**config.mk**
```make
export PLATFORM = asap7
export DESIGN_NAME = keypad_scanner
export DESIGN_NICKNAME = d
export VERILOG_FILES = /design/src/rtl/keypad_scanner.sv
export SDC_FILE = /design/constraint.sdc
export NUM_CORES = 1
export LEC_CHECK = 0
export ABC_CLOCK_PERIOD_IN_PS = 380
export BUFFER_PORTS_ARGS = -buffer_cell BUFx2_ASAP7_75t_R
export CAP_MARGIN = 20
export CORE_MARGIN = 0.75
export CORE_UTILIZATION = 61
export CORNER = BC
export CTS_CLUSTER_DIAMETER = 25
export DETAILED_ROUTE_END_ITERATION = 16
export GPL_ROUTABILITY_DRIVEN = 0
export PLACE_DENSITY = 0.82
export SLEW_MARGIN = 20
export SYNTH_ARGS = -nofsm -noshare
export SYNTH_HDL_FRONTEND = slang
export SYNTH_SLANG_ARGS = --single-unit
```
**constraint.sdc**
```tcl
# times in ps, capacitances in fF
create_clock -name clk -period 380 [get_ports clk]
set_clock_uncertainty 5 [all_clocks]
set_input_delay 38 -clock clk [delete_from_list [all_inputs] [get_ports clk]]
set_output_delay 38 -clock clk [all_outputs]
set_load 0.5 [all_outputs]
```
**src/rtl/keypad_scanner.sv**
```systemverilog
// keypad_scanner: row-scanned key matrix with per-key debounce and a one-deep event slot.
// Define KEYPAD_GHOST_MASK_EN to withhold presses that could be ghosts of three held keys.
module keypad_scanner #(
  parameter int ROWS     = 4,
  parameter int COLS     = 4,
  parameter int SCAN_DIV = 65536,
  parameter int DEBOUNCE = 3
) (
  input  logic                         clk,
  input  logic                         rst,
  output logic [ROWS-1:0]              row_out,
  input  logic [COLS-1:0]              col_in,
  output logic [ROWS*COLS-1:0]         matrix,
  output logic                         ev_valid,
  input  logic                         ev_ready,
  output logic [((ROWS*COLS > 1) ? $clog2(ROWS*COLS) : 1)-1:0] ev_code,
  output logic                         ev_press
);

  localparam int N      = ROWS * COLS;
  localparam int CODE_W = (N > 1) ? $clog2(N) : 1;
  localparam int RW     = (ROWS > 1) ? $clog2(ROWS) : 1;
  localparam int DW     = $clog2(SCAN_DIV);
  localparam int CW     = $clog2(DEBOUNCE + 1);

  logic [RW-1:0]     row_q, row_d;
  logic [DW-1:0]     div_q, div_d;
  logic [N-1:0]      matrix_q, matrix_d;
  logic [CW-1:0]     cnt_q [N];
  logic [CW-1:0]     cnt_d [N];
  logic              ev_valid_q, ev_valid_d;
  logic [CODE_W-1:0] ev_code_q, ev_code_d;
  logic              ev_press_q, ev_press_d;

  logic              sample;
  logic [N-1:0]      elig;
  logic              found;
  logic [CODE_W-1:0] sel;

`ifdef KEYPAD_GHOST_MASK_EN
  logic [N-1:0]      ghost;

  // A press is a possible ghost when the other three corners of some rectangle are held.
  always_comb begin
    ghost = '0;
    for (int k = 0; k < N; k++) begin
      for (int r2 = 0; r2 < ROWS; r2++) begin
        for (int c2 = 0; c2 < COLS; c2++) begin
          if (r2 != k / COLS && c2 != k % COLS &&
              matrix_q[(k / COLS) * COLS + c2] &&
              matrix_q[r2 * COLS + (k % COLS)] &&
              matrix_q[r2 * COLS + c2])
            ghost[k] = 1'b1;
        end
      end
    end
  end
`endif

  always_comb begin
    sample = (div_q == DW'(SCAN_DIV - 1));
    div_d  = sample ? '0 : div_q + DW'(1);
    row_d  = row_q;
    if (sample)
      row_d = (row_q == RW'(ROWS - 1)) ? '0 : row_q + RW'(1);

    cnt_d = cnt_q;
    elig  = '0;
    for (int k = 0; k < N; k++) begin
      if (sample && (k / COLS) == int'(row_q)) begin
        if (col_in[k % COLS] != matrix_q[k]) begin
          cnt_d[k] = (cnt_q[k] == CW'(DEBOUNCE)) ? cnt_q[k] : cnt_q[k] + CW'(1);
          elig[k]  = (cnt_d[k] == CW'(DEBOUNCE));
        end else begin
          cnt_d[k] = '0;
        end
      end
    end

`ifdef KEYPAD_GHOST_MASK_EN
    elig = elig & ~(ghost & ~matrix_q);
`endif

    found = 1'b0;
    sel   = '0;
    for (int k = N - 1; k >= 0; k--) begin
      if (elig[k]) begin
        found = 1'b1;
        sel   = CODE_W'(k);
      end
    end

    matrix_d   = matrix_q;
    ev_valid_d = ev_valid_q;
    ev_code_d  = ev_code_q;
    ev_press_d = ev_press_q;
    if (ev_valid_q && ev_ready)
      ev_valid_d = 1'b0;
    // Losers keep their saturated counter and retry on the next pass of this row.
    if (found && (!ev_valid_q || ev_ready)) begin
      matrix_d[sel] = ~matrix_q[sel];
      cnt_d[sel]    = '0;
      ev_valid_d    = 1'b1;
      ev_code_d     = sel;
      ev_press_d    = ~matrix_q[sel];
    end
  end

  always_ff @(posedge clk) begin
    if (rst) begin
      row_q      <= '0;
      div_q      <= '0;
      matrix_q   <= '0;
      ev_valid_q <= 1'b0;
      ev_code_q  <= '0;
      ev_press_q <= 1'b0;
      for (int k = 0; k < N; k++) cnt_q[k] <= '0;
    end else begin
      row_q      <= row_d;
      div_q      <= div_d;
      matrix_q   <= matrix_d;
      ev_valid_q <= ev_valid_d;
      ev_code_q  <= ev_code_d;
      ev_press_q <= ev_press_d;
      for (int k = 0; k < N; k++) cnt_q[k] <= cnt_d[k];
    end
  end

  always_comb begin
    row_out        = '0;
    row_out[row_q] = 1'b1;
  end

  assign matrix   = matrix_q;
  assign ev_valid = ev_valid_q;
  assign ev_code  = ev_code_q;
  assign ev_press = ev_press_q;

endmodule

```
==> results of run 1 <==
==> critical path, cell delays in order, from the launching register on <==
cell and delay (ps):
DFFHQNx1 52, OR5x1 55, NOR3x1 24, AND2x2 32, OAI21x1 24, NAND2x1 18
OR3x1 24, AND2x2 24, AND3x1 42, AND2x2 28, AO21x1 15
==> state kept, by name (all words and copies together), names as in the netlist <==
| name | cells |
|---|---|
| cnt_q | 32 |
| div_q | 16 |
| matrix | 16 |
| ev_code | 4 |
| row_q | 2 |
| ev_press | 1 |
| ev_valid | 1 |
==> worst min path at each step <==
stage	slack, ps	depth (start not counted)	to	start
2_1_floorplan	34	1	ev_code[0]$_SDFFE_PP0P_	ev_code[0]$_SDFFE_PP0P_
4_1_cts	11	3	ev_valid$_SDFFE_PP0P_	ev_ready
6_report	12	3	ev_valid$_SDFFE_PP0P_	ev_ready
3_3_place_gp	36	1	ev_code[0]$_SDFFE_PP0P_	ev_code[0]$_SDFFE_PP0P_
5_1_grt	10	3	ev_valid$_SDFFE_PP0P_	ev_ready
3_5_place_dp	36	1	ev_code[0]$_SDFFE_PP0P_	ev_code[0]$_SDFFE_PP0P_
==> layer usage <==
metal / vias up / share of wire / global-route usage
M7: - / 0 / 0
M6: 0 / 0.0016 / 0
M5: 2 / 0.021 / 0.0340
M4: 31 / 0.12 / 0.0234
M3: 316 / 0.48 / 0.227
M2: 2504 / 0.38 / 0.279
M1: 1823 / - / -
==> cells by family after synthesis <==
kind of cell    Yosys count
buf+inv                  77
compound gates          147
xor+xnor                 21
flops                    72
simple gates            185
==> placed cells by master, fill, tap and decap left out, types with 16 or more instances in the layout <==
cell type,synthesis,layout
DFFHQNx1,72,72
INVx1,53,53
BUFx2,19,41
AND3x1,37,37
AO21x1,32,32
AND2x2,30,30
NAND2x1,25,25
OA211x2,23,23
OR2x2,22,22
NOR2x1,22,22
OA21x2,22,22
AOI211x1,22,22
OR3x1,21,21
XOR2x2,19,19
OAI21x1,16,16
BUFx3,2,16
==> where the power goes <==
| group | total, mW | switching, mW | internal [mW] |
|---|---|---|---|
| clock | 0.186 | 0.107 | 0.0792 |
| sequential | 0.286 | 0.00121 | 0.285 |
| combinational | 0.0280 | 0.0164 | 0.0116 |
| total | 0.500 | 0.125 | 0.376 |
==> through the flow <==
stage                     cell area, um^2   util
after global placement               67.8  0.665
after global routing                 69.4  0.680
after detailed placement             67.8  0.665
final                                69.4  0.680
after floorplan                      64.1      -
after CTS                            69.4  0.680
==> area by class of cell <==
type / count / area, um^2
inverters: 53 / 2.32
multi-input cells: 353 / 38.6
clock inverters: 4 / 0.292
fillers: 544 / 32.6
flip-flops and latches: 72 / 21.0
well taps: 74 / 2.16
clock buffers: 12 / 1.24
repair buffers: 48 / 3.73
==> flow_metrics.py, run 1 <==
metrics = {
    "run_status": {
        "status": "completed",
    },
    "floorplanning": {
        "rows": 37,
        "core_area_um2": 102,
        "die_w_um": 11.7,
        "die_area_um2": 138,
        "die_y_um": 11.7,
        "start_util": 0.628,
        "io_pins": 33,
    },
    "cts": {
        "cts_buffers": 9,
        "cts_tree": "built",
        "cts_buffer_depth": 2,
        "h-tree-depth": 3,
        "cts.reportedPaths.clkPinSlew_ps": 27,
        "postCtsHoldBufs": 0,
        "clk_latency_ps": 49,
        "cts_setup_buffers": 0,
        "post_cts_resized": 0,
        "clock-sinks": 72,
        "root_buffer": "BUFx2",
    },
    "synthesis": {
        "ys_top_cells_by_count": "72 x DFFHQNx1, 53 x INVx1, 37 x AND3x1",
        "synthAdderAreaFrac": 0,
        "synth_xor_area_frac": 0.0526,
        "synthFlopType": "DFFHQNx1",
        "synth_comb_area_leader": "compound AO/OA/AOI/OAI gates",
        "synthArstFlopShare": 0,
        "synth_most_common_cell": "DFFHQNx1",
        "ys_seq_area_frac": 0.328,
        "syn-num-nets": 509,
        "synth_compound_area_frac": 0.276,
        "ys.warnings.count": 1,
        "ys_types": 33,
        "yosys.area.top_type_share": 0.328,
        "synth-seq-cells": 72,
        "avgSynthCellArea_um2": 0.128,
        "netlist_top_cells_area": "DFFHQNx1 33%, AOI211x1 6.0%, AND3x1 5.1%",
        "syn_area_um2": 64.1,
        "synth_cells": 502,
        "synth_simple_gate_area_frac": 0.275,
        "synth_top_area_cell": "DFFHQNx1",
    },
    "sta": {
        "slew_violations": 0,
        "max_freq_mhz": 2800,
        "finalCritPeriodShare": 0.941,
        "finalSetupViolCount": 0,
        "worst_pin_slew_ps": 120,
        "setup_ws_ps": 22.4,
        "rsz0062_at_grt": "no",
        "finalCriticalPeriod_ps": 358,
        "whs_ps": 11.6,
        "max_slew_margin": 0.624,
        "hold_viol": 0,
        "finalSetupTns_ps": 0,
    },
    "setup_path": {
        "crit_path_end": "matrix[0]$_SDFFE_PP0P_",
        "crit_arrival_ps": 392,
        "rr_worst_depth": 10,
        "critPathCaptureType": "flop",
        "cp.required_ps": 414,
        "start_kind": "flop",
        "path_class": "flop to flop",
        "rrSetupSlack_ps": 22,
        "path_max_fanout": 12,
        "startpoint": "div_q[1]$_SDFF_PP0_",
        "regToRegEndpoint": "matrix[0]$_SDFFE_PP0P_",
        "reg2reg_from": "div_q[1]$_SDFF_PP0_",
    },
    "flow_run": {
        "maxCapViolCount": 0,
    },
    "drt": {
        "drt-m2-wl_um": 480,
        "first_pass_iters": 4,
        "vias": 4676,
        "avgRoutedWirePerCell_um": 2.05,
        "routed_via_density": 7.59,
        "ant_nets": 0,
        "drc": 0,
        "dr_wl_m4_um": 151,
        "routed_wl_mm": 1.27,
        "drt_iter0_drc": 144,
        "wl_m3_um": 605,
    },
    "placed_design": {
        "place_inst": 600,
        "dp_slack_ps": 24.0,
        "port_buffers": 32,
        "dp_hpwl_um": 975,
    },
    "grt": {
        "grt_start_max_net_pins": 27,
        "overflow": 0,
        "grt_pass1_wl_mm": 2.03,
        "grt.total_usage": 0.115,
        "first_global_vias": 4286,
    },
    "finish": {
        "layout-drive-gt1-share": 0.362,
        "synthToLayoutAreaGrowth_pct": 8.28,
        "stdcell_count": 616,
        "antenna_cells": 0,
        "layout.nets": 544,
    },
    "power": {
        "p_per_area_nw_per_um2": 7210,
        "p_total_uw": 500,
        "ir_worst_vdd_v": 0.00294,
        "cellLeakagePower_nw": 45.8,
    },
    "min_path": {
        "hold_path_class": "input port to flop",
    },
}
Power figures use the tool's default switching activity.
==> run 2, diff against run 1 <==
--- a/config.mk
+++ b/config.mk
@@ -5,9 +5,10 @@
 export SDC_FILE = /design/constraint.sdc
 export NUM_CORES = 1
 export LEC_CHECK = 0
+export ABC_AREA = 1
 export ABC_CLOCK_PERIOD_IN_PS = 380
 export BUFFER_PORTS_ARGS = -buffer_cell BUFx2_ASAP7_75t_R
-export CAP_MARGIN = 20
+export CAP_MARGIN = 25
 export CORE_MARGIN = 0.75
 export CORE_UTILIZATION = 61
 export CORNER = BC
==> flow_metrics.py, run 2 <==
metrics = {
    "drt": {
        "first_pass_iters": 2,
        "drc": 0,
        "dr_wl_m4_um": 129,
        "routed_wl_mm": 1.28,
        "avgRoutedWirePerCell_um": 1.76,
        "drt-m2-wl_um": 518,
        "ant_nets": 0,
        "vias": 4940,
        "wl_m3_um": 603,
        "maxUsedRoutingLayer": "M5",
        "routed_via_density": 6.81,
        "drt_iter0_drc": 96,
    },
    "sta": {
        "rsz0062_at_grt": "no",
        "max_slew_margin": 0.690,
        "whs_ps": 6.75,
        "finalSetupTns_ps": 0,
        "worst_pin_slew_ps": 99.3,
        "finalCritPeriodShare": 0.965,
        "setup_ws_ps": 13.3,
        "hold_viol": 0,
        "max_freq_mhz": 2730,
        "slew_violations": 0,
        "finalSetupViolCount": 0,
        "finalCriticalPeriod_ps": 367,
    },
    "setup_path": {
        "crit_arrival_ps": 401,
        "cp_slowest_cell": "DFFHQNx1",
        "rr_worst_depth": 20,
        "start_kind": "flop",
        "max_stage_delay_ps": 52,
        "crit_family": "simple AND/OR/NAND/NOR gates",
        "path_class": "flop to flop",
        "path_cells": "NOR2x2 -> NAND2x2 -> NOR2x2 -> NAND2x2 -> BUFx6f -> BUFx3 -> NOR2x2 -> AND3x2 -> INVx2 -> AOI21x1 -> AOI21x1 -> AOI21x1 -> AOI21x1 -> AOI211x1 -> AOI21x1 -> OAI21x1 -> NAND2x1 -> NOR2x2 -> BUFx6f -> AOI21x1",
        "critical_path.most_common_cell": "AOI21x1",
        "cp.required_ps": 414,
        "path_max_fanout": 8,
        "worstSetupPathDepth": 20,
        "worst-path-buf-inv": 4,
        "critPathCaptureType": "flop",
    },
    "synthesis": {
        "synth_top_area_cell": "DFFHQNx1",
        "avgSynthCellArea_um2": 0.115,
        "yosys.area.top_type_share": 0.308,
        "syn-num-nets": 599,
        "synthFlopType": "DFFHQNx1",
        "netlist_top_cells_area": "DFFHQNx1 31%, INVx1 8.0%, AND3x1 7.6%",
        "synth_most_common_cell": "INVx1",
        "synth_cells": 592,
        "synthArstFlopShare": 0,
        "synth-seq-cells": 72,
        "ys_types": 33,
        "syn_area_um2": 68.1,
        "ys_seq_area_frac": 0.308,
        "ys.warnings.count": 1,
        "ys_top_cells_by_count": "124 x INVx1, 72 x DFFHQNx1, 59 x AND3x1",
    },
    "floorplanning": {
        "io_pins": 33,
        "die_w_um": 12.1,
        "die_area_um2": 146,
        "start_util": 0.630,
        "core_area_um2": 108,
        "rows": 38,
        "die_y_um": 12.1,
    },
    "finish": {
        "seq_area_um2": 21.0,
        "final_common_cell": "INVx1",
        "largest_register": "cnt_q",
        "antenna_cells": 0,
        "final_cell_mix": "124 x INVx1, 72 x DFFHQNx1, 59 x AND3x1, 44 x NOR2x1, 42 x AOI21x1",
        "synthToLayoutAreaGrowth_pct": 10.7,
        "layout.nets": 651,
        "layout-drive-gt1-share": 0.270,
        "largest_reg_flops": 32,
        "fin_util": 0.698,
        "multi_input_area_um2": 39.7,
        "fillers": 574,
    },
    "placed_design": {
        "dp_hpwl_mm": 1.00,
        "port_buffers": 32,
        "dp_slack_ps": 6.78,
    },
    "power": {
        "ir_worst_vdd_v": 0.00538,
        "p_per_area_nw_per_um2": 7150,
        "cellLeakagePower_nw": 53.4,
    },
    "run_status": {
        "status": "completed",
    },
    "cts": {
        "cts_tree": "built",
        "cts_buffers": 9,
        "clock-sinks": 72,
        "cts_buffer_depth": 2,
        "clk_latency_ps": 49,
        "h-tree-depth": 3,
        "root_buffer": "BUFx2",
        "cts.reportedPaths.clkPinSlew_ps": 28,
    },
    "grt": {
        "overflow": 0,
        "first_global_vias": 4456,
        "grt.total_usage": 0.110,
        "grt_start_max_net_pins": 31,
        "grt_pass1_wl_mm": 2.07,
    },
    "flow_run": {
        "maxCapViolCount": 0,
    },
    "min_path": {
        "hold_path_class": "input port to flop",
        "hold_path_depth": 2,
    },
}
[run 2: changes by cell type after synthesis, sizes merged, moves of 20 or more]
cell	before	now
NAND2	25	48
AOI21	6	42
OR2	22	2
OR3	21	0
AND3	37	67
NOR2	22	55
INV	53	130
[run 2: worst reg2reg max path: stages, from the launching register on]
cell and delay (ps):
DFFHQNx1 52, NOR2x2 16, NAND2x2 15, NOR2x2 14, NAND2x2 21, BUFx6f 18, BUFx3 16, NOR2x2 11
AND3x2 18, INVx2 8, AOI21x1 9, AOI21x1 10, AOI21x1 9, AOI21x1 13, AOI211x1 34, AOI21x1 21
OAI21x1 10, NAND2x1 16, NOR2x2 13, BUFx6f 19, AOI21x1 11
[run 2: timing repair]
item,in CTS,in global routing
resized for setup,0,2
setup buffers,0,11
hold buffers,0,0
endpoints found under the setup margin,0,36
[run 2: logic make-up after synthesis]
kind of cell              Yosys count  share of synthesized area
buffers and inverters             144                      0.109
xor gates and xnor gates           20                     0.0471
and+or+nand+nor                   203                      0.286
DFF                                72                      0.308
AOI/OAI and AO/OA                 153                      0.250
[run 2: cell type report]
cell class	instances	area share
well taps	76	0.0294
flip-flops and latches	72	0.279
repair buffers	55	0.0607
multi-input cells	376	0.527
inverters	130	0.0774
clock buffers	14	0.0250
clock inverters	2	0.00193
[run 2: metrics by stage]
step	std cells	total power, mW	cell area [um^2]
after floorplan	592	0.314	68.1
after global placement	698	0.318	72.1
after detailed placement	698	0.318	72.1
after CTS	714	0.540	74.1
after global routing	725	0.550	75.4
final	725	0.539	75.4
[run 2: worst paths after layout]
check | start | end | slack [ps]
min | rst | cnt_q[30]$_SDFF_PP0_ | 7
min reg2reg | div_q[13]$_SDFF_PP0_ | div_q[13]$_SDFF_PP0_ | 40
max | div_q[8]$_SDFF_PP0_ | matrix[13]$_SDFFE_PP0P_ | 13
max reg2reg | div_q[8]$_SDFF_PP0_ | matrix[13]$_SDFFE_PP0P_ | 13
[run 2: power breakdown]
| group | switching (mW) | internal [mW] |
|---|---|---|
| clock | 0.109 | 0.123 |
| sequential | 0.00105 | 0.284 |
| combinational | 0.0135 | 0.00799 |
| total | 0.123 | 0.416 |
[run 2: metal layers]
| layer | vias to the layer above | track usage |
|---|---|---|
| M3 | 285 | 0.208 |
| M2 | 2629 | 0.265 |
| M6 | 0 | 0 |
| M5 | 0 | 0.0340 |
| M1 | 1998 | - |
| M4 | 28 | 0.0272 |
| M7 | - | 0 |
==> run 3, diff against run 2 <==
--- a/config.mk
+++ b/config.mk
@@ -10,12 +10,11 @@
 export BUFFER_PORTS_ARGS = -buffer_cell BUFx2_ASAP7_75t_R
 export CAP_MARGIN = 25
 export CORE_MARGIN = 0.75
-export CORE_UTILIZATION = 61
+export CORE_UTILIZATION = 30
 export CORNER = BC
 export CTS_CLUSTER_DIAMETER = 25
 export DETAILED_ROUTE_END_ITERATION = 16
 export GPL_ROUTABILITY_DRIVEN = 0
-export PLACE_DENSITY = 0.82
 export SLEW_MARGIN = 20
 export SYNTH_ARGS = -nofsm -noshare
 export SYNTH_HDL_FRONTEND = slang
==> flow_metrics.py, run 3 (same netlist as run 2, synthesis figures left out) <==
metrics = {
    "floorplanning": {
        "start_util": 0.305,
        "die_y_um": 16.6,
        "core_area_um2": 223,
        "die_w_um": 16.6,
        "io_pins": 33,
        "rows": 55,
        "die_area_um2": 274,
    },
    "power": {
        "p_per_area_nw_per_um2": 7310,
        "ir_worst_vdd_v": 0.00233,
        "cellLeakagePower_nw": 53.0,
    },
    "cts": {
        "post_cts_resized": 0,
        "h-tree-depth": 3,
        "clk_latency_ps": 48,
        "clock-sinks": 72,
        "cts_buffers": 9,
        "cts_tree": "built",
        "cts_buffer_depth": 2,
        "root_buffer": "BUFx4",
        "cts.reportedPaths.clkPinSlew_ps": 19,
    },
    "setup_path": {
        "cp.required_ps": 415,
        "crit_family": "simple AND/OR/NAND/NOR gates",
        "rrSetupSlack_ps": 16,
        "worstSetupPathDepth": 18,
        "startpoint": "div_q[9]$_SDFF_PP0_",
        "regToRegEndpoint": "cnt_q[25]$_SDFF_PP0_",
        "max_stage_delay_ps": 51,
        "reg2reg_from": "div_q[9]$_SDFF_PP0_",
        "critPathCaptureType": "flop",
        "path_max_fanout": 8,
        "critical_path.most_common_cell": "NOR2x2",
        "worst-path-buf-inv": 3,
        "cp_slowest_cell": "DFFHQNx1",
        "start_kind": "flop",
        "path_class": "flop to flop",
        "path_cells": "NOR2x2 -> NAND2x1 -> NOR2x2 -> NAND2x2 -> NOR2x2 -> NAND2x2 -> INVx2 -> AND3x1 -> NOR2x1 -> INVx1 -> AO21x1 -> AND2x2 -> OA21x2 -> OA21x2 -> INVx5 -> NOR2x1 -> NAND2x1 -> AND3x1",
        "crit_arrival_ps": 400,
        "rr_worst_depth": 18,
        "crit_path_end": "cnt_q[25]$_SDFF_PP0_",
    },
    "sta": {
        "setup_ws_ps": 16.0,
        "hold_viol": 0,
        "max_freq_mhz": 2750,
        "max_slew_margin": 0.791,
        "worst_pin_slew_ps": 66.7,
        "finalSetupTns_ps": 0,
        "rsz0062_at_grt": "no",
        "finalSetupViolCount": 0,
        "finalCritPeriodShare": 0.958,
        "finalCriticalPeriod_ps": 364,
        "slew_violations": 0,
        "whs_ps": 10.3,
    },
    "finish": {
        "layout.nets": 648,
        "layout-drive-gt1-share": 0.265,
        "final_common_cell": "INVx1",
        "fillers": 1066,
        "stdcell_count": 756,
        "final_cell_mix": "124 x INVx1, 72 x DFFHQNx1, 59 x AND3x1, 44 x NOR2x1",
        "multi_input_area_um2": 39.7,
        "antenna_cells": 0,
        "seq_area_um2": 21.0,
        "synthToLayoutAreaGrowth_pct": 11.9,
        "largest_register": "cnt_q",
        "largest_reg_flops": 32,
        "fin_util": 0.342,
    },
    "placed_design": {
        "place_inst": 733,
        "dp_slack_ps": 6.25,
        "port_buffers": 32,
        "dp_hpwl_mm": 1.04,
    },
    "drt": {
        "first_pass_iters": 4,
        "drc": 0,
        "avgRoutedWirePerCell_um": 1.78,
        "routed_via_density": 6.34,
        "ant_nets": 0,
        "vias": 4793,
        "routed_wl_mm": 1.35,
        "drt_iter0_drc": 58,
    },
    "grt": {
        "grt_pass1_wl_mm": 2.17,
        "overflow": 0,
        "first_global_vias": 4332,
        "grt_start_max_net_pins": 47,
        "grt.total_usage": 0.0617,
    },
    "min_path": {
        "hold_path_depth": 2,
        "hold_path_class": "input port to flop",
    },
    "run_status": {
        "status": "completed",
    },
    "flow_run": {
        "maxCapViolCount": 0,
    },
}
-- run 3: changes by cell type in the layout (fill, tap and decap cells not counted), sizes merged --
cell,delta
BUF,-3
-- run 3: what timing repair did --
action                                  4_1_cts  5_1_grt
endpoints found under the setup margin        0       32
setup buffers                                 0        7
hold buffers                                  0        0
-- run 3: layout make-up --
cell class                      instances  area share
Timing Repair Buffer                   52      0.0566
Clock buffer                           14      0.0264
Tap cell                              110      0.0421
Sequential cell                        72       0.276
Multi-Input combinational cell        376       0.521
Inverter                              130      0.0763
Clock inverter                          2     0.00230
-- run 3: report_power, final --
group	switching, mW	total [mW]	internal [mW]
Combinational	0.0135	0.0213	0.00774
Clock	0.110	0.249	0.140
Sequential	0.00112	0.286	0.285
-- run 3: stage by stage --
step	instance area (um^2)	total power, mW
finish	76.2	0.557
global route	76.2	0.570
CTS	75.4	0.561
detailed placement	73.2	0.319
global placement	73.2	0.319
floorplan	68.1	0.314
-- run 3: worst min path at each step --
| stage | start | to | slack, ps |
|---|---|---|---|
| finish | rst | cnt_q[30]$_SDFF_PP0_ | 10 |
| global route | ev_ready | ev_code[0]$_SDFFE_PP0P_ | 9 |
| CTS | rst | cnt_q[30]$_SDFF_PP0_ | 9 |
| detailed placement | div_q[7]$_SDFF_PP0_ | div_q[7]$_SDFF_PP0_ | 39 |
| global placement | div_q[7]$_SDFF_PP0_ | div_q[7]$_SDFF_PP0_ | 39 |
| floorplan | div_q[13]$_SDFF_PP0_ | div_q[13]$_SDFF_PP0_ | 38 |
-- run 3: per-layer routing --
metal	vias up	track usage	wire [um]
M1	1992	-	-
M2	2590	0.157	635
M3	178	0.112	604
M4	33	0.0175	83
M5	0	0.0155	26
M6	0	0	0
M7	-	0	0
